--- src/rtl/cordic_rot_arbiter.sv ---
// cordic_rot_arbiter: round-robin sharing of one pipelined CORDIC rotation engine with in-order result routing
module cordic_rot_arbiter #(
  parameter int DATA_WIDTH   = 16,
  parameter int ANGLE_WIDTH  = 16,
  parameter int N_REQ        = 2,
  parameter int MAX_INFLIGHT = 16
) (
  input  logic                          clk,
  input  logic                          rst,
  input  logic [N_REQ-1:0]              req_valid,
  output logic [N_REQ-1:0]              req_ready,
  input  logic [DATA_WIDTH*N_REQ-1:0]   req_xin_flat,
  input  logic [DATA_WIDTH*N_REQ-1:0]   req_yin_flat,
  input  logic [ANGLE_WIDTH*N_REQ-1:0]  req_angle_flat,
  input  logic [2*N_REQ-1:0]            req_quad_flat,
  input  logic [N_REQ-1:0]              req_microRot_n,
  output logic [N_REQ-1:0]              rsp_valid,
  output logic [DATA_WIDTH-1:0]         rsp_xout,
  output logic [DATA_WIDTH-1:0]         rsp_yout,
  output logic                          cordic_rot_en,
  output logic [DATA_WIDTH-1:0]         cordic_rot_xin_reg,
  output logic [DATA_WIDTH-1:0]         cordic_rot_yin_reg,
  output logic [ANGLE_WIDTH-1:0]        cordic_rot_angle_in_reg,
  output logic [1:0]                    cordic_rot_quad_in,
  output logic                          cordic_rot_angle_microRot_n,
  output logic                          cordic_rot_microRot_ext_vld,
  input  logic                          cordic_rot_opvld,
  input  logic [DATA_WIDTH-1:0]         cordic_rot_xout,
  input  logic [DATA_WIDTH-1:0]         cordic_rot_yout,
  input  logic                          drain_req,
  output logic                          drained,
  output logic                          err_unexpected_vld
);
  localparam int TW = $clog2(N_REQ);
  localparam int AW = $clog2(MAX_INFLIGHT);
  localparam int CW = AW + 1;
  typedef enum logic [1:0] {ACTIVE, DRAIN, IDLE_DRAINED} state_t;
  state_t state, state_nxt;
  logic [TW-1:0] ptr, gidx;
  logic [N_REQ-1:0] gnt;
  logic [CW-1:0] inflight_cnt;
  logic [TW-1:0] tag_mem [MAX_INFLIGHT];
  logic [AW-1:0] wr_ptr, rd_ptr;
  logic can_issue, grant, pop;
  assign can_issue = (inflight_cnt < CW'(MAX_INFLIGHT)) && !drain_req;
  assign req_ready = can_issue ? gnt : '0;
  assign grant = can_issue && |gnt;
  assign pop = cordic_rot_opvld && inflight_cnt != '0;
  assign cordic_rot_microRot_ext_vld = 1'b0;
  // round-robin search starting just above the last granted requester
  always_comb begin
    gnt = '0;
    gidx = ptr;
    for (int k = 1; k <= N_REQ; k++)
      if (gnt == '0 && req_valid[(int'(ptr) + k) % N_REQ]) begin
        gnt[(int'(ptr) + k) % N_REQ] = 1'b1;
        gidx = TW'((int'(ptr) + k) % N_REQ);
      end
  end
  // register the granted operands and strobe the engine the following cycle
  always_ff @(posedge clk) begin
    if (rst) begin
      cordic_rot_en <= 1'b0;
      cordic_rot_xin_reg <= '0;
      cordic_rot_yin_reg <= '0;
      cordic_rot_angle_in_reg <= '0;
      cordic_rot_quad_in <= '0;
      cordic_rot_angle_microRot_n <= 1'b0;
    end else begin
      cordic_rot_en <= grant;
      if (grant) begin
        cordic_rot_xin_reg <= req_xin_flat[gidx*DATA_WIDTH +: DATA_WIDTH];
        cordic_rot_yin_reg <= req_yin_flat[gidx*DATA_WIDTH +: DATA_WIDTH];
        cordic_rot_angle_in_reg <= req_angle_flat[gidx*ANGLE_WIDTH +: ANGLE_WIDTH];
        cordic_rot_quad_in <= req_quad_flat[gidx*2 +: 2];
        cordic_rot_angle_microRot_n <= req_microRot_n[gidx];
      end
    end
  end
  // owner tags of in-flight ops; storage needs no reset since pointers/count guard it
  always_ff @(posedge clk) begin
    if (grant) tag_mem[wr_ptr] <= gidx;
  end
  // rr pointer, fifo pointers, in-flight count and sticky error
  always_ff @(posedge clk) begin
    if (rst) begin
      ptr <= TW'(N_REQ - 1);
      wr_ptr <= '0;
      rd_ptr <= '0;
      inflight_cnt <= '0;
      err_unexpected_vld <= 1'b0;
    end else begin
      if (grant) ptr <= gidx;
      if (grant) wr_ptr <= wr_ptr + 1'b1;
      if (pop) rd_ptr <= rd_ptr + 1'b1;
      inflight_cnt <= inflight_cnt + CW'(grant) - CW'(pop);
      if (cordic_rot_opvld && inflight_cnt == '0) err_unexpected_vld <= 1'b1;
    end
  end
  // route each returning result to the owner at the head of the tag fifo
  always_ff @(posedge clk) begin
    if (rst) begin
      rsp_valid <= '0;
      rsp_xout <= '0;
      rsp_yout <= '0;
    end else begin
      rsp_valid <= pop ? N_REQ'(1) << tag_mem[rd_ptr] : '0;
      if (pop) begin
        rsp_xout <= cordic_rot_xout;
        rsp_yout <= cordic_rot_yout;
      end
    end
  end
  // drain fsm state register
  always_ff @(posedge clk) begin
    if (rst) state <= ACTIVE;
    else state <= state_nxt;
  end
  // drain fsm next state
  always_comb begin
    state_nxt = state;
    case (state)
      ACTIVE:       state_nxt = drain_req ? DRAIN : ACTIVE;
      DRAIN:        state_nxt = inflight_cnt == '0 ? IDLE_DRAINED : DRAIN;
      IDLE_DRAINED: state_nxt = drain_req ? IDLE_DRAINED : ACTIVE;
      default:      state_nxt = ACTIVE;
    endcase
  end
  // drain fsm output
  always_comb drained = state == IDLE_DRAINED;
endmodule

--- config.mk ---
export PLATFORM = ihp-sg13g2
export DESIGN_NAME = cordic_rot_arbiter
export DESIGN_NICKNAME = d
export VERILOG_FILES = /design/src/rtl/cordic_rot_arbiter.sv
export SDC_FILE = /design/constraint.sdc
export NUM_CORES = 1
export LEC_CHECK = 0
export BUFFER_PORTS_ARGS = -buffer_cell sg13g2_buf_2
export CAP_MARGIN = 20
export CORE_UTILIZATION = 58
export CTS_BUF_LIST = sg13g2_buf_2 sg13g2_buf_4 sg13g2_buf_8
export DETAILED_ROUTE_END_ITERATION = 7
export PLACE_DENSITY = 0.95
export SYNTH_ARGS = -nofsm -noshare
export SYNTH_HDL_FRONTEND = slang
export SYNTH_SLANG_ARGS = --single-unit
--- constraint.sdc ---
create_clock -name clk -period 1.65 [get_ports clk]
set_clock_uncertainty 0.15 [all_clocks]
set_input_delay 0 -clock clk [delete_from_list [all_inputs] [get_ports clk]]
set_output_delay 0 -clock clk [all_outputs]
set_load 0.05 [all_outputs]
--- ihp-sg13g2_excerpts/config.mk ---
# Some lines of ihp-sg13g2/config.mk
# A value set with ?= is a default, which the design's own settings replace.
export DONT_USE_CELLS += \
sg13g2_lgcp_1 \
sg13g2_sighold \
sg13g2_slgcp_1 \
sg13g2_dfrbp_2
export IO_PLACER_V ?= Metal2
export IO_PLACER_H ?= Metal3
export MIN_ROUTING_LAYER    ?= Metal2
export MAX_ROUTING_LAYER    ?= Metal5
--- ihp-sg13g2_excerpts/tech.lef ---
# Some lines of ihp-sg13g2/lef/sg13g2_tech.lef
LAYER Metal1
  TYPE ROUTING ;
  DIRECTION HORIZONTAL ;
  PITCH 0.42 ;
  WIDTH 0.16 ;
END Metal1
LAYER Metal2
  TYPE ROUTING ;
  DIRECTION VERTICAL ;
  PITCH 0.48 ;
  WIDTH 0.20 ;
END Metal2
LAYER Metal3
  TYPE ROUTING ;
  DIRECTION HORIZONTAL ;
  PITCH 0.42 ;
  WIDTH 0.20 ;
END Metal3
LAYER Metal4
  TYPE ROUTING ;
  DIRECTION VERTICAL ;
  PITCH 0.48 ;
  WIDTH 0.20 ;
END Metal4
LAYER Metal5
  TYPE ROUTING ;
  DIRECTION HORIZONTAL ;
  PITCH 0.42 ;
  WIDTH 0.20 ;
END Metal5
# Some lines of ihp-sg13g2/lef/sg13g2_stdcell.lef
SITE CoreSite
  CLASS CORE ;
  SIZE 0.48 BY 3.78 ;
END CoreSite
--- ihp-sg13g2_excerpts/setRC.tcl ---
# Some lines of ihp-sg13g2/setRC.tcl
# kohm/um and pF/um, for estimates until the routed wires are extracted.
set_layer_rc -layer Metal2 -resistance 2.53519E-03 -capacitance 1.69121E-04
set_layer_rc -layer Metal3 -resistance 1.54329E-03 -capacitance 1.82832E-04
set_layer_rc -layer Metal4 -resistance 6.31424E-04 -capacitance 1.66454E-04
set_layer_rc -layer Metal5 -resistance 6.84051E-04 -capacitance 8.57431E-05
set_wire_rc -signal -resistance 2.07259E-03 -capacitance 1.73072E-04
set_wire_rc -clock -resistance 2.48603E-03 -capacitance 1.44812E-04
--- ihp-sg13g2_excerpts/cells.lib ---
/* Parts of the Liberty data used for synthesis and timing (excerpt, values as in the source). It
   holds, for a selection of cell families, the type with the most instances after synthesis (run
   1). It also covers part of the worst setup path after synthesis (run 1). Delay tables are given
   for some arcs of that path, cut to the rows and columns near its slews and loads. Where several
   tables fit an arc's edges, the slowest sets its delay; tables that set no delay on this path are
   left out. The other tables are samples, cut to their first index points. Everything else is left
   out. */
/* ihp-sg13g2/lib/sg13g2_stdcell_typ_1p20V_25C.lib */
library (sg13g2_stdcell_typ_1p20V_25C) {
  delay_model : table_lookup;
  capacitive_load_unit (1,pf);
  leakage_power_unit : "1pW";
  time_unit : "1ns";
  voltage_unit : "1V";
  nom_temperature : 25;
  nom_voltage : 1.2;
  operating_conditions (sg13g2_stdcell_typ_1p20V_25C) {
    process : 1;
    temperature : 25;
    voltage : 1.2;
  }
  lu_table_template (TIMING_DELAY_7x7ds1) {
    variable_1 : input_net_transition;
    variable_2 : total_output_net_capacitance;
  }
  power_lut_template (passive_POWER_7x1ds1) {
    variable_1 : input_transition_time;
  }
  cell (sg13g2_a21o_1) {
    area : 12.7008;
    pin (X) {
      direction : "output";
      function : "((A1*A2)+B1)";
      max_capacitance : 0.3;
      timing () {
        related_pin : "A1";
        timing_sense : positive_unate;
        timing_type : combinational;
        when : "!B1";
        cell_rise (TIMING_DELAY_7x7ds1) {
          index_1 ("0.0186, 0.0966, 0.174, 0.3294");
          index_2 ("0.001, 0.0234, 0.039");
          values ( \
            "0.0807687, 0.15146, 0.195473", \
            "0.116643, 0.187459, 0.231451", \
            "0.142067, 0.214006, 0.258032", \
            "0.179515, 0.252822, 0.297045" \
          );
        }
      }
    }
    pin (A1) {
      direction : "input";
      capacitance : 0.00271758;
      rise_capacitance : 0.00270998;
      fall_capacitance : 0.00272519;
    }
    pin (A2) {
      direction : "input";
      capacitance : 0.00280734;
      rise_capacitance : 0.00285139;
      fall_capacitance : 0.00276328;
    }
    pin (B1) {
      direction : "input";
      capacitance : 0.00263163;
      rise_capacitance : 0.00269596;
      fall_capacitance : 0.00256731;
    }
  }
  cell (sg13g2_a21oi_1) {
    area : 9.072;
    cell_leakage_power : 114.477;
    pin (Y) {
      direction : "output";
      function : "!((A1*A2)+B1)";
      max_capacitance : 0.3;
    }
    pin (A1) {
      direction : "input";
      capacitance : 0.00301392;
      rise_capacitance : 0.00298592;
      fall_capacitance : 0.00304192;
    }
    pin (A2) {
      direction : "input";
      capacitance : 0.00304949;
      rise_capacitance : 0.00309582;
      fall_capacitance : 0.00300316;
    }
    pin (B1) {
      direction : "input";
      capacitance : 0.00287829;
      rise_capacitance : 0.0029488;
      fall_capacitance : 0.00280779;
    }
  }
  cell (sg13g2_and3_1) {
    area : 12.7008;
    cell_leakage_power : 146.662;
    pin (X) {
      direction : "output";
      function : "(A*B*C)";
      max_capacitance : 0.3;
    }
    pin (A) {
      direction : "input";
      capacitance : 0.00253572;
      rise_capacitance : 0.0025286;
      fall_capacitance : 0.00254283;
    }
    pin (B) {
      direction : "input";
      capacitance : 0.00251441;
      rise_capacitance : 0.00255653;
      fall_capacitance : 0.00247229;
    }
    pin (C) {
      direction : "input";
      capacitance : 0.00252248;
      rise_capacitance : 0.00257661;
      fall_capacitance : 0.00246835;
    }
  }
  cell (sg13g2_buf_16) {
    area : 45.36;
    pin (X) {
      direction : "output";
      function : "A";
      max_capacitance : 4.8;
      timing () {
        related_pin : "A";
        timing_sense : positive_unate;
        timing_type : combinational;
        cell_rise (TIMING_DELAY_7x7ds1) {
          index_1 ("0.0186, 0.0966, 0.174");
          index_2 ("0.001, 0.3744");
          values ( \
            "0.0559696, 0.129942", \
            "0.09361, 0.168776", \
            "0.118026, 0.195208" \
          );
        }
      }
    }
    pin (A) {
      direction : "input";
      capacitance : 0.0170499;
      rise_capacitance : 0.0173358;
      fall_capacitance : 0.016764;
    }
  }
  cell (sg13g2_buf_8) {
    area : 23.5872;
    pin (X) {
      direction : "output";
      function : "A";
      max_capacitance : 2.4;
      timing () {
        related_pin : "A";
        timing_sense : positive_unate;
        timing_type : combinational;
        cell_rise (TIMING_DELAY_7x7ds1) {
          index_1 ("0.0186, 0.0966");
          index_2 ("0.001, 0.1872");
          values ( \
            "0.0558704, 0.128711", \
            "0.0936785, 0.167695" \
          );
        }
      }
    }
    pin (A) {
      direction : "input";
      capacitance : 0.00856578;
      rise_capacitance : 0.00870885;
      fall_capacitance : 0.00842272;
    }
  }
  cell (sg13g2_dfrbpq_1) {
    area : 48.9888;
    cell_leakage_power : 510.516;
    pin (Q) {
      direction : "output";
      function : "IQ";
      max_capacitance : 0.3;
      timing () {
        related_pin : "CLK";
        timing_sense : non_unate;
        timing_type : rising_edge;
        cell_fall (TIMING_DELAY_7x7ds1) {
          index_1 ("0.0186, 0.0966, 0.174");
          index_2 ("0.001, 0.0234");
          values ( \
            "0.154285, 0.209118", \
            "0.191894, 0.246853", \
            "0.217177, 0.272107" \
          );
        }
      }
    }
    pin (CLK) {
      direction : "input";
      capacitance : 0.00276968;
      rise_capacitance : 0.00296935;
      fall_capacitance : 0.00253673;
      internal_power () {
        rise_power (passive_POWER_7x1ds1) {
          index_1 ("0.0186, 0.0966");
          values ( \
            "0.0110468, 0.0106605" \
          );
        }
      }
    }
    pin (D) {
      direction : "input";
      capacitance : 0.00141962;
      rise_capacitance : 0.00140953;
      fall_capacitance : 0.00142972;
    }
    pin (RESET_B) {
      direction : "input";
      capacitance : 0.00508666;
      rise_capacitance : 0.00509659;
      fall_capacitance : 0.00507838;
    }
    ff (IQ,IQN) {
      clear : "RESET_B'";
      clocked_on : "CLK";
      next_state : "D";
    }
  }
  cell (sg13g2_inv_1) {
    area : 5.4432;
    cell_leakage_power : 63.0032;
    pin (Y) {
      direction : "output";
      function : "!(A)";
      max_capacitance : 0.3;
    }
    pin (A) {
      direction : "input";
      capacitance : 0.00286745;
      rise_capacitance : 0.0029192;
      fall_capacitance : 0.00281571;
    }
  }
  cell (sg13g2_nand2_2) {
    area : 10.8864;
    pin (Y) {
      direction : "output";
      function : "!(A*B)";
      max_capacitance : 0.6;
      timing () {
        related_pin : "B";
        timing_sense : negative_unate;
        timing_type : combinational;
        cell_fall (TIMING_DELAY_7x7ds1) {
          index_1 ("0.0186, 0.0966");
          index_2 ("0.001, 0.0468");
          values ( \
            "0.0335398, 0.133185", \
            "0.0573555, 0.170153" \
          );
        }
      }
    }
    pin (A) {
      direction : "input";
      capacitance : 0.00559162;
      rise_capacitance : 0.00568422;
      fall_capacitance : 0.00549903;
    }
    pin (B) {
      direction : "input";
      capacitance : 0.00571313;
      rise_capacitance : 0.00595231;
      fall_capacitance : 0.00547395;
    }
  }
  cell (sg13g2_nor3_1) {
    area : 9.072;
    cell_leakage_power : 95.0841;
    pin (Y) {
      direction : "output";
      function : "!(A+B+C)";
      max_capacitance : 0.3;
    }
    pin (A) {
      direction : "input";
      capacitance : 0.00301098;
      rise_capacitance : 0.00297013;
      fall_capacitance : 0.00305182;
    }
    pin (B) {
      direction : "input";
      capacitance : 0.00302226;
      rise_capacitance : 0.00301265;
      fall_capacitance : 0.00303188;
    }
    pin (C) {
      direction : "input";
      capacitance : 0.00289876;
      rise_capacitance : 0.00297618;
      fall_capacitance : 0.00282134;
    }
  }
  cell (sg13g2_nor3_2) {
    area : 16.3296;
    pin (Y) {
      direction : "output";
      function : "!(A+B+C)";
      max_capacitance : 0.6;
      timing () {
        related_pin : "A";
        timing_sense : negative_unate;
        timing_type : combinational;
        cell_rise (TIMING_DELAY_7x7ds1) {
          index_1 ("0.0186, 0.0966");
          index_2 ("0.001, 0.0468");
          values ( \
            "0.0698204, 0.274513", \
            "0.0948904, 0.301871" \
          );
        }
      }
    }
    pin (A) {
      direction : "input";
      capacitance : 0.00575969;
      rise_capacitance : 0.00569391;
      fall_capacitance : 0.00582547;
    }
    pin (B) {
      direction : "input";
      capacitance : 0.0057518;
      rise_capacitance : 0.00575015;
      fall_capacitance : 0.00575344;
    }
    pin (C) {
      direction : "input";
      capacitance : 0.00557185;
      rise_capacitance : 0.00574315;
      fall_capacitance : 0.00540054;
    }
  }
}
The excerpt's cells in the synthesized netlist (run 1)
{"lib_cell": "dfrbpq_1", "n": 123, "total_area_um2": 6025.6}
{"lib_cell": "nor3_1", "n": 104, "total_area_um2": 943.5}
{"lib_cell": "a21oi_1", "n": 78, "total_area_um2": 707.6}
{"lib_cell": "inv_1", "n": 56, "total_area_um2": 304.8}
{"lib_cell": "and3_1", "n": 53, "total_area_um2": 673.1}
{"lib_cell": "nand2_2", "n": 30, "total_area_um2": 326.6}
{"lib_cell": "buf_8", "n": 9, "total_area_um2": 212.3}
{"lib_cell": "buf_16", "n": 3, "total_area_um2": 136.1}
{"lib_cell": "nor3_2", "n": 2, "total_area_um2": 32.7}
{"lib_cell": "a21o_1", "n": 2, "total_area_um2": 25.4}
{"lib_cell": "types not in the excerpt (26)", "n": 263, "total_area_um2": 2676.2}
{"lib_cell": "total", "n": 723, "total_area_um2": 12063.9}

Cell delays on the worst setup path before layout (run 1)
OpenSTA, ideal clock, no wires.
{"block": "synth_launch", "path_kind": "register -> register", "launch_clk_at_ns": 0.0000}
{"lib_cell": "dfrbpq_1", "pins": "CLK to Q", "edges": "rise to fall", "input_transition_ns": 0.0000, "load_cap_pF": 0.0084, "cell_delay_ns": 0.1635}
{"lib_cell": "buf_8", "pins": "A to X", "edges": "fall to fall", "input_transition_ns": 0.0358, "load_cap_pF": 0.0227, "cell_delay_ns": 0.0789}
{"lib_cell": "nor3_2", "pins": "A to Y", "edges": "fall to rise", "input_transition_ns": 0.0247, "load_cap_pF": 0.0142, "cell_delay_ns": 0.1307}
{"lib_cell": "a21o_1", "pins": "A1 to X", "edges": "rise to rise", "input_transition_ns": 0.1293, "load_cap_pF": 0.0087, "cell_delay_ns": 0.1519}
{"lib_cell": "buf_8", "pins": "A to X", "edges": "rise to rise", "input_transition_ns": 0.0523, "load_cap_pF": 0.0703, "cell_delay_ns": 0.0995}
{"lib_cell": "buf_16", "pins": "A to X", "edges": "rise to rise", "input_transition_ns": 0.0491, "load_cap_pF": 0.0595, "cell_delay_ns": 0.0823}
{"lib_cell": "nand2_2", "pins": "B to Y", "edges": "rise to fall", "input_transition_ns": 0.0300, "load_cap_pF": 0.0060, "cell_delay_ns": 0.0481}
{"lib_cell": "a21oi_2", "pins": "A2 to Y", "edges": "fall to rise", "input_transition_ns": 0.0636, "load_cap_pF": 0.0014, "cell_delay_ns": 0.0681}
{"block": "synth_capture", "arrival_time_ns": 0.8230, "required_time_ns": 1.3726, "path_slack_ns": 0.5496}

==> results.json, run 1 <==
{
  "worstPathMaxFanout": 8,
  "cts_root_buf": "sg13g2_buf_8",
  "failed_checks": "max-fanout violations, negative setup slack",
  "worst_skew_late_latency_ns": 0.31,
  "critical_path.reg2reg.startpoint": "ptr",
  "synthXorXnorAreaFrac_pct": 0.602,
  "pin_count": 231,
  "synth_simple_gate_area_share_pct": 26.8,
  "synth_compound_gate_area_share_pct": 8.63,
  "port-buffer-count": 229,
  "placed_cell_area_sq_um": 14900,
  "number_of_violations_reported_at_the_end_of_detailed_routing_iteration_0": 1532,
  "die_x_um": 179,
  "filler_cell_count": 343,
  "p_per_area_nw_per_um2": 558,
  "static-leakage-power_uw": 0.331,
  "tap-cell-count": 0,
  "multi_input_comb_area_sq_um": 4960,
  "sequential_cell_area_sq_um": 6030,
  "max_slew_margin_pct": 81.5,
  "worstHoldStart": "cordic_rot_yout[14]",
  "clock_tree.buffer_depth": 3,
  "wl_um": 56600,
  "worst_ep_required_time_ns": 1.64,
  "synthesis.area_sq_um": 12100,
  "max_freq_ghz": 0.584,
  "dieHeight_um": 179,
  "ff2ff_path_depth": 7,
  "main_combinational_cell_family_by_area_after_synthesis": "simple AND/OR/NAND/NOR gates",
  "ys_ff_latch": 123,
  "layout_commonest_cell": "sg13g2_buf_2",
  "drive_above_1_share_pct": 27.0,
  "number_of_iterations_in_the_first_detailed_routing_pass": 5,
  "routability_congestion": 0.562,
  "initial_core_util_pct": 60.1,
  "worst_hold_path_type": "in2reg",
  "grt_antenna_before_repair": 0,
  "cts-buffers-inserted": 49,
  "timing_worst_slew_pin_value_ns": 0.464,
  "cap_violations": 0,
  "layout_common_cells": "sg13g2_buf_2 (234), sg13g2_dlygate4sd3_1 (142), sg13g2_tiehi (123)",
  "place_hpwl_um": 22100,
  "hold-path-endpoint": "rsp_yout[14]",
  "largest_net_degree_at_the_start_of_global_routing": 17,
  "layout_min_cycle_time_ns": 1.71,
  "cts_htree_levels": 5,
  "grt.overflow.total": 0,
  "max_fanout_violation_count": 1,
  "viasPerCell": 7.26,
  "global_route.usage.total_pct": 20.7,
  "final-setup-viol-count": 5,
  "peakVddDrop_mv": 5.81,
  "cp_data_arrival_time_ns": 1.71,
  "clkTransAtPathRegs_ns": 0.03,
  "distinct_cell_type_count_after_synthesis": 36,
  "worstSetupEndpointType": "flip-flop",
  "hold-worst-slack_ns": 0.109,
  "row_count": 37,
  "layout.cell_area.non_filler_sq_um": 18500,
  "post_drt_wl_per_cell_um": 43.5,
  "rrSetupSlack_ns": -0.06,
  "fin_crit_sh_pct": 104,
  "classification_of_the_worst_setup_path": "reg2reg",
  "drc": 0,
  "timing.rr.end": "cordic_rot_yin_reg[13]",
  "via_count": 9452,
  "cts_tree": "built",
  "first_global_vias": 8616,
  "status": "complete, but fails checks",
  "synth.avg_cell_area_sq_um": 16.7,
  "grt_pass1_wl_um": 71900,
  "cts.sinks": 123,
  "whs_path_depth": 4,
  "antennaDiodeCount": 0,
  "synth.area.mux_share_pct": 4.72,
  "post_synth_inst_count": 723,
  "floorplan.core_area_sq_um": 20100,
  "syn_to_final_growth_pct": 53.2,
  "synth.yosys.warnings": 1,
  "worst_setup_path_start_kind": "flip-flop",
  "die_area_sq_um": 32100,
  "post-route-worst-setup-slack_ns": -0.0624,
  "slew_viol_final": 0,
  "postRouteAntennaNets": 0,
  "yosysSeqAreaShare_pct": 49.9,
  "final_nets": 1439,
  "final_hold_viol_count": 0
}
==> final cells by class <==
type                       instances  share of cell area, %
sequential                       123                   32.6
timing repair buffer             465                   27.6
multi-input combinational        480                   26.8
clock buffer                      49                   6.25
tie                              124                   4.87
inverter                          56                   1.65
clock inverter                     5                  0.147
==> metal layers <==
| layer | vias up | GRT usage (%) | wire [um] |
|---|---|---|---|
| Metal5 | - | 0 | 252 |
| Metal4 | 57 | 9.42 | 13800 |
| Metal3 | 1378 | 24.8 | 19200 |
| Metal2 | 4463 | 52.9 | 23300 |
| Metal1 | 3554 | - | - |
==> repair_timing <==
| action | CTS | global route |
|---|---|---|
| gates resized for setup | 0 | 15 |
| endpoints found under the setup margin | 0 | 19 |
| setup buffers | 0 | 3 |
| hold endpoints to repair | 98 | 0 |
| hold buffers | 142 | 0 |
==> worst max-delay path by stage <==
stage | from | end | slack, ns | cells after the start
floorplan | inflight_cnt[2] | rsp_xout[15] | 0.55 | 7
global placement | inflight_cnt[2] | rsp_xout[10] | 0.32 | 6
detailed placement | inflight_cnt[2] | rsp_yout[12] | 0.24 | 6
CTS | ptr | cordic_rot_yin_reg[13] | 0.05 | 7
global route | ptr | cordic_rot_yin_reg[13] | -0.08 | 7
finish | ptr | cordic_rot_yin_reg[13] | -0.06 | 7
==> logic make-up after synthesis <==
logic type	Yosys count
mux	27
compound gates	103
flops	123
simple gates	345
buf+inv	118
xor+xnor	5
other cells	2
==> report_power, final <==
part | switching (uW) | internal [uW]
Sequential | 227 | 4460
Combinational | 1350 | 781
Clock | 1310 | 2180
==> metrics by stage <==
step	std cells	power [uW]	setup WS [ns]	utilization [%]	setup TNS (ns)
after detailed placement	1103	6200	0.241	74.2	0
after global routing	1302	10500	-0.0785	92.1	-0.136
after global placement	1103	6130	0.319	74.2	0
after CTS	1299	9680	0.0456	91.7	0
final	1302	10300	-0.0624	92.1	-0.121
after floorplan	845	5820	0.550	-	0
==> synthesized netlist by cell type <==
cell type,instances,area [sq um]
sg13g2_nor2b_1,9,81.6
sg13g2_nand3_1,2,18.1
sg13g2_nand2b_1,7,63.5
sg13g2_or2_1,2,18.1
sg13g2_a221oi_1,1,14.5
sg13g2_nand4_1,1,10.9
sg13g2_inv_1,56,305
sg13g2_a21oi_1,78,708
sg13g2_buf_16,3,136
sg13g2_o21ai_1,4,36.3
sg13g2_nor2_2,1,10.9
sg13g2_nor2_1,73,530
sg13g2_nor3_2,2,32.7
sg13g2_a22oi_1,1,10.8
sg13g2_xnor2_1,5,72.6
sg13g2_and2_1,3,27.2
sg13g2_buf_1,17,123
sg13g2_nand2_1,49,356
sg13g2_a21o_1,2,25.4
sg13g2_nand2b_2,1,14.5
sg13g2_and4_2,2,32.7
sg13g2_dfrbpq_1,123,6030
sg13g2_buf_8,9,212
sg13g2_nor3_1,104,943
sg13g2_buf_4,6,87.1
sg13g2_and3_1,53,673
sg13g2_mux4_1,4,152
sg13g2_nand2_2,30,327
sg13g2_tiehi,1,7.26
sg13g2_nand3b_1,3,38.1
sg13g2_tielo,1,7.26
sg13g2_buf_2,27,245
sg13g2_mux2_1,23,417
sg13g2_a21oi_2,17,247
sg13g2_nor4_1,1,10.9
sg13g2_nor4_2,2,43.5
==> worst max-delay path, stage by stage (launching register included) <==
cell and delay, ns:
sg13g2_dfrbpq_2 0.23, sg13g2_nand2b_2 0.16, sg13g2_buf_4 0.15, sg13g2_buf_2 0.12
sg13g2_and3_1 0.15, sg13g2_nor3_1 0.05, sg13g2_dlygate4sd3_1 0.39, sg13g2_nor3_1 0.15
Power figures use the tool's default switching activity.
==> run 2, diff against run 1 <==
--- a/config.mk
+++ b/config.mk
@@ -7,7 +7,9 @@
 export LEC_CHECK = 0
 export BUFFER_PORTS_ARGS = -buffer_cell sg13g2_buf_2
 export CAP_MARGIN = 20
-export CORE_UTILIZATION = 58
+export CELL_PAD_IN_SITES_DETAIL_PLACEMENT = 1
+export CELL_PAD_IN_SITES_GLOBAL_PLACEMENT = 1
+export CORE_UTILIZATION = 45
 export CTS_BUF_LIST = sg13g2_buf_2 sg13g2_buf_4 sg13g2_buf_8
 export DETAILED_ROUTE_END_ITERATION = 7
 export PLACE_DENSITY = 0.95
==> run 2 against run 1 <==
The flow still finishes with violations (max-fanout violations, negative setup slack). Sequential cell count is the same. Setup slack gained 0.045 ns. Final area is essentially flat. Non-clock buffer count shrank 2. Clock power shrank 2%. Die area grew 23%. Largest power group unchanged.
==> results.json, run 2 (synthesized netlist as in run 1, its figures left out) <==
{
  "max_freq_ghz": 0.600,
  "placed_cell_area_sq_um": 14900,
  "pin_count": 231,
  "place_hpwl_um": 24400,
  "slew_viol_final": 0,
  "internal_power_uw": 7420,
  "number_of_iterations_in_the_first_detailed_routing_pass": 5,
  "worst_skew_late_latency_ns": 0.31,
  "post_drt_wl_per_cell_um": 41.0,
  "status": "complete, but fails checks",
  "worst_ep_required_time_ns": 1.61,
  "die_area_sq_um": 39500,
  "clkTransAtPathRegs_ns": 0.03,
  "port-buffer-count": 229,
  "row_count": 42,
  "fin_crit_sh_pct": 101,
  "routability_congestion": 0.567,
  "via_count": 8545,
  "cp_top_family": "simple AND/OR/NAND/NOR gates",
  "dp_cells": 1104,
  "total_power_after_layout_uw": 10100,
  "worstSetupEndpointType": "flip-flop",
  "grt.overflow.total": 0,
  "crit_path_end": "cordic_rot_yin_reg[10]",
  "layout_commonest_cell": "sg13g2_buf_2",
  "filler_cell_count": 1686,
  "critical_path.reg2reg.startpoint": "inflight_cnt[4]",
  "ff2ff_path_depth": 6,
  "max_fanout_violation_count": 1,
  "drive_above_1_share_pct": 27.5,
  "cts_root_buf": "sg13g2_buf_8",
  "worstSetupStartpoint": "inflight_cnt[4]",
  "cts_tree": "built",
  "dieHeight_um": 199,
  "comb_power_share_pct": 20.2,
  "critical_path_depth": 6,
  "placement.setup.worst_slack_ns": 0.187,
  "peakVddDrop_mv": 9.04,
  "cp_data_arrival_time_ns": 1.63,
  "antennaDiodeCount": 0,
  "postRouteAntennaNets": 0,
  "grt_antenna_before_repair": 1,
  "timing.critical_path.slowest_cell_delay_ns": 0.25,
  "hold-worst-slack_ns": 0.101,
  "failed_checks": "max-fanout violations, negative setup slack",
  "wl_um": 53300,
  "seq_pwr_share_pct": 46.0,
  "floorplan.core_area_sq_um": 25900,
  "cts.sinks": 123,
  "p_per_area_nw_per_um2": 547,
  "worstPathMaxFanout": 8,
  "clock_tree.buffer_depth": 3,
  "layout.cell_area.non_filler_sq_um": 18500,
  "cts_htree_levels": 5,
  "grt_pass1_wl_um": 70700,
  "largest_net_degree_at_the_start_of_global_routing": 17,
  "final_nets": 1437,
  "swShare_pct": 26.6,
  "drc": 0,
  "cell_count_final_fillers_out": 1300,
  "static-leakage-power_uw": 0.454,
  "cts-buffers-inserted": 49,
  "tap-cell-count": 0,
  "layout_common_cells": "sg13g2_buf_2 (245), sg13g2_dlygate4sd3_1 (140), sg13g2_dfrbpq_1 (123), sg13g2_tiehi (123), sg13g2_nor3_1 (102)",
  "timing_worst_slew_pin_value_ns": 0.391,
  "worstPathBufferInverterCount": 2,
  "final-setup-viol-count": 1,
  "global_route.usage.total_pct": 16.6,
  "classification_of_the_worst_setup_path": "reg2reg",
  "die_x_um": 199,
  "max_slew_margin_pct": 84.4,
  "timing.critical_path.slowest_stage_cell": "sg13g2_nor3_1",
  "path_cells": "or2_1 > nor2_1 > buf_2 > buf_2 > nor2_1 > nor3_1",
  "initial_core_util_pct": 46.6,
  "layout_min_cycle_time_ns": 1.67,
  "number_of_violations_reported_at_the_end_of_detailed_routing_iteration_0": 981,
  "syn_to_final_growth_pct": 53.1,
  "worst_hold_path_type": "in2reg",
  "worst_setup_path_start_kind": "flip-flop",
  "timing.rr.end": "cordic_rot_yin_reg[10]",
  "netSwitchingPower_uw": 2690,
  "post-route-worst-setup-slack_ns": -0.0177,
  "rrSetupSlack_ns": -0.02,
  "clock_power_share_pct": 33.8,
  "final_hold_viol_count": 0,
  "viasPerCell": 6.57,
  "first_global_vias": 8178,
  "cap_violations": 0
}
## run 2: cell count changes in the layout (fill, tap and decap cells not counted), sizes merged
cell,previous run,this run
dlygate4sd3,142,140
## run 2: power by group through the flow
stage,combinational [uW],clock (uW),sequential [uW]
2_1_floorplan,861,0,4960
3_3_place_gp,1560,0,4620
3_5_place_dp,1600,0,4640
4_1_cts,1820,3220,4610
5_1_grt,2150,3540,4670
6_report,2040,3410,4650
## run 2: layer usage
| layer | global-route usage [%] | vias to the layer above | wire [um] |
|---|---|---|---|
| Metal2 | 45.9 | 4326 | 27200 |
| Metal3 | 19.0 | 666 | 18100 |
| Metal1 | - | 3543 | - |
| Metal4 | 5.11 | 10 | 7890 |
| Metal5 | 0 | - | 20 |
## run 2: layout make-up
| type | count | area [sq um] | share of cell area (%) |
|---|---|---|---|
| sequential | 123 | 6030 | 32.6 |
| timing repair buffer | 463 | 5110 | 27.7 |
| multi-input combinational | 480 | 4940 | 26.8 |
| clock buffer | 49 | 1160 | 6.26 |
| tie | 124 | 900 | 4.87 |
| inverter | 56 | 305 | 1.65 |
| clock inverter | 5 | 27.2 | 0.147 |
## run 2: how the worst min path moves through the flow
stage                                    from           end  slack, ns  depth (start not counted)
final                     cordic_rot_xout[10]  rsp_xout[10]       0.10                          4
after global routing       cordic_rot_xout[3]   rsp_xout[3]       0.08                          4
after CTS                        req_valid[1]     wr_ptr[1]       0.02                          5
after detailed placement  cordic_rot_yout[12]  rsp_yout[12]       0.03                          3
after global placement    cordic_rot_xout[13]  rsp_xout[13]       0.02                          3
after floorplan           cordic_rot_xout[10]  rsp_xout[10]      -0.04                          2
## run 2: stage by stage
stage	TNS [ns]	util, %
5_1_grt	-0.402	71.3
3_5_place_dp	0	57.6
4_1_cts	0	71.0
3_3_place_gp	0	57.6
2_1_floorplan	0	-
6_report	-0.0177	71.3
## run 2: what timing repair did
item | 4_1_cts | 5_1_grt
setup buffers | 0 | 2
hold endpoints to repair | 101 | 1
hold buffers | 140 | 1
endpoints found under the setup margin | 0 | 12
resized for setup | 0 | 16
## run 2: worst reg2reg max path, delay by kind of cell (launching register included)
kind | cells | stage delay, ns
buffers and inverters | 2 | 0.37
and+or+nand+nor | 4 | 0.73
DFF | 1 | 0.21
==> run 3, diff against run 2 <==
--- a/config.mk
+++ b/config.mk
@@ -9,6 +9,7 @@
 export CAP_MARGIN = 20
 export CELL_PAD_IN_SITES_DETAIL_PLACEMENT = 1
 export CELL_PAD_IN_SITES_GLOBAL_PLACEMENT = 1
+export CORE_MARGIN = 30
 export CORE_UTILIZATION = 45
 export CTS_BUF_LIST = sg13g2_buf_2 sg13g2_buf_4 sg13g2_buf_8
 export DETAILED_ROUTE_END_ITERATION = 7
==> run 3 against run 2 <==
The run ends with max-fanout violations unresolved. Largest power group unchanged. Final area hardly changed. Non-clock buffer count fell by 2. Sequential cell count did not move. Clock-buffer cell count did not move. Global-route usage shrank 3.0 points. Register-to-register slack better by 0.11 ns.
==> results.json, run 3 (synthesized netlist as in run 1, its figures left out) <==
{
  "postRouteAntennaNets": 0,
  "wl_metal3_um": 18100,
  "max_freq_ghz": 0.644,
  "pin_count": 231,
  "grt.overflow.total": 0,
  "max_fanout_violation_count": 1,
  "routability_congestion": 0.601,
  "final-setup-viol-count": 0,
  "static-leakage-power_uw": 0.500,
  "clock_tree.buffer_depth": 3,
  "place_hpwl_um": 27700,
  "post_cts.repair.setup_buffers": 0,
  "layout.cell_area.non_filler_sq_um": 18500,
  "status": "complete, but fails checks",
  "via_count": 8228,
  "peakVddDrop_mv": 8.81,
  "fin_crit_sh_pct": 94.2,
  "floorplan.core_area_sq_um": 26500,
  "final_nets": 1435,
  "drc": 0,
  "max_slew_margin_pct": 86.3,
  "layout_min_cycle_time_ns": 1.55,
  "first_global_vias": 8105,
  "wl_um": 52700,
  "classification_of_the_worst_setup_path": "reg2reg",
  "drive_above_1_share_pct": 27.5,
  "rsz0062_at_grt": "no",
  "tap-cell-count": 0,
  "worstPathMaxFanout": 8,
  "final_hold_viol_count": 0,
  "worst_setup_path_start_kind": "flip-flop",
  "routedLengthmetal2_um": 26600,
  "row_count": 43,
  "cts-buffers-inserted": 49,
  "cap_violations": 0,
  "worstSetupEndpointType": "flip-flop",
  "dieHeight_um": 224,
  "number_of_violations_reported_at_the_end_of_detailed_routing_iteration_0": 855,
  "post_drt_wl_per_cell_um": 40.6,
  "route.metal4.wl_um": 7990,
  "initial_core_util_pct": 45.5,
  "layout_common_cells": "sg13g2_buf_2 (244), sg13g2_dlygate4sd3_1 (140), sg13g2_dfrbpq_1 (123), sg13g2_tiehi (123), sg13g2_nor3_1 (102)",
  "cp_data_arrival_time_ns": 1.58,
  "p_per_area_nw_per_um2": 543,
  "slew_viol_final": 0,
  "number_of_iterations_in_the_first_detailed_routing_pass": 5,
  "layout_commonest_cell": "sg13g2_buf_2",
  "cts_root_buf": "sg13g2_buf_8",
  "cts_htree_levels": 5,
  "worst_ep_required_time_ns": 1.67,
  "cts_tree": "built",
  "global_route.usage.total_pct": 13.6,
  "grt_pass1_wl_um": 73900,
  "timing_worst_slew_pin_value_ns": 0.343,
  "worst_skew_late_latency_ns": 0.31,
  "grt_antenna_before_repair": 4,
  "die_area_sq_um": 50100,
  "setup-tns-final_ns": 0,
  "port-buffer-count": 229,
  "failed_checks": "max-fanout violations",
  "worst_hold_path_type": "in2reg",
  "ff2ff_path_depth": 6,
  "syn_to_final_growth_pct": 53.2,
  "whs_path_depth": 4,
  "die_x_um": 224,
  "cts.sinks": 123,
  "placed_cell_area_sq_um": 15000,
  "viasPerCell": 6.33,
  "clkTransAtPathRegs_ns": 0.03,
  "largest_net_degree_at_the_start_of_global_routing": 17
}
## run 3: metal layers
layer / vias up / GRT usage, % / part of all wire (%)
Metal3: 671 / 16.6 / 34
Metal1: 3548 / - / -
Metal4: 11 / 4.64 / 15
Metal2: 3998 / 36.0 / 50
Metal5: - / 0 / 0.15
## run 3: what timing repair did
item | 4_1_cts | 5_1_grt
resized for setup | 0 | 6
hold buffers | 140 | 0
hold endpoints to repair | 97 | 0
setup endpoints to repair | 0 | 26
## run 3: stage by stage
step | setup WS (ns) | utilization [%] | total power, uW | cells | hold WS [ns]
2_1_floorplan | 0.550 | - | 5820 | 845 | -0.0442
3_3_place_gp | 0.289 | 56.4 | 6210 | 1104 | 0.0215
3_5_place_dp | 0.210 | 56.4 | 6270 | 1104 | 0.0261
4_1_cts | 0.0913 | 69.5 | 9740 | 1298 | 0.00742
5_1_grt | 0.0291 | 69.7 | 10300 | 1299 | 0.0631
6_report | 0.0965 | 69.7 | 10000 | 1299 | 0.0649
## run 3: worst paths after layout
check                      endpoint  slack (ns)    startpoint
max          cordic_rot_xin_reg[15]         0.1           ptr
min                      tag_mem[3]        0.06  req_valid[1]
max reg2reg  cordic_rot_xin_reg[15]         0.1           ptr
min reg2reg            rsp_xout[14]        0.14  rsp_xout[14]
## run 3: cell type report
class,instances,area (sq um)
Fill cell,1716,8050
Antenna cell,1,5.44
Timing Repair Buffer,461,5110
Sequential cell,123,6030
Clock inverter,5,27.2
Multi-Input combinational cell,480,4950
Inverter,56,305
Tie cell,124,900
Clock buffer,49,1160
## run 3: worst max-delay path: stages, from the launching register on
cell	delay [ns]
sg13g2_dfrbpq_1	0.26
sg13g2_nand2b_2	0.21
sg13g2_buf_1	0.20
sg13g2_buf_1	0.20
sg13g2_a21oi_1	0.15
sg13g2_nor3_1	0.16
sg13g2_nor3_1	0.07
## run 3: where the power goes
group	switching, uW	internal, uW	total [uW]
sequential	182	4460	4640
combinational	1220	782	2000
clock	1210	2180	3390
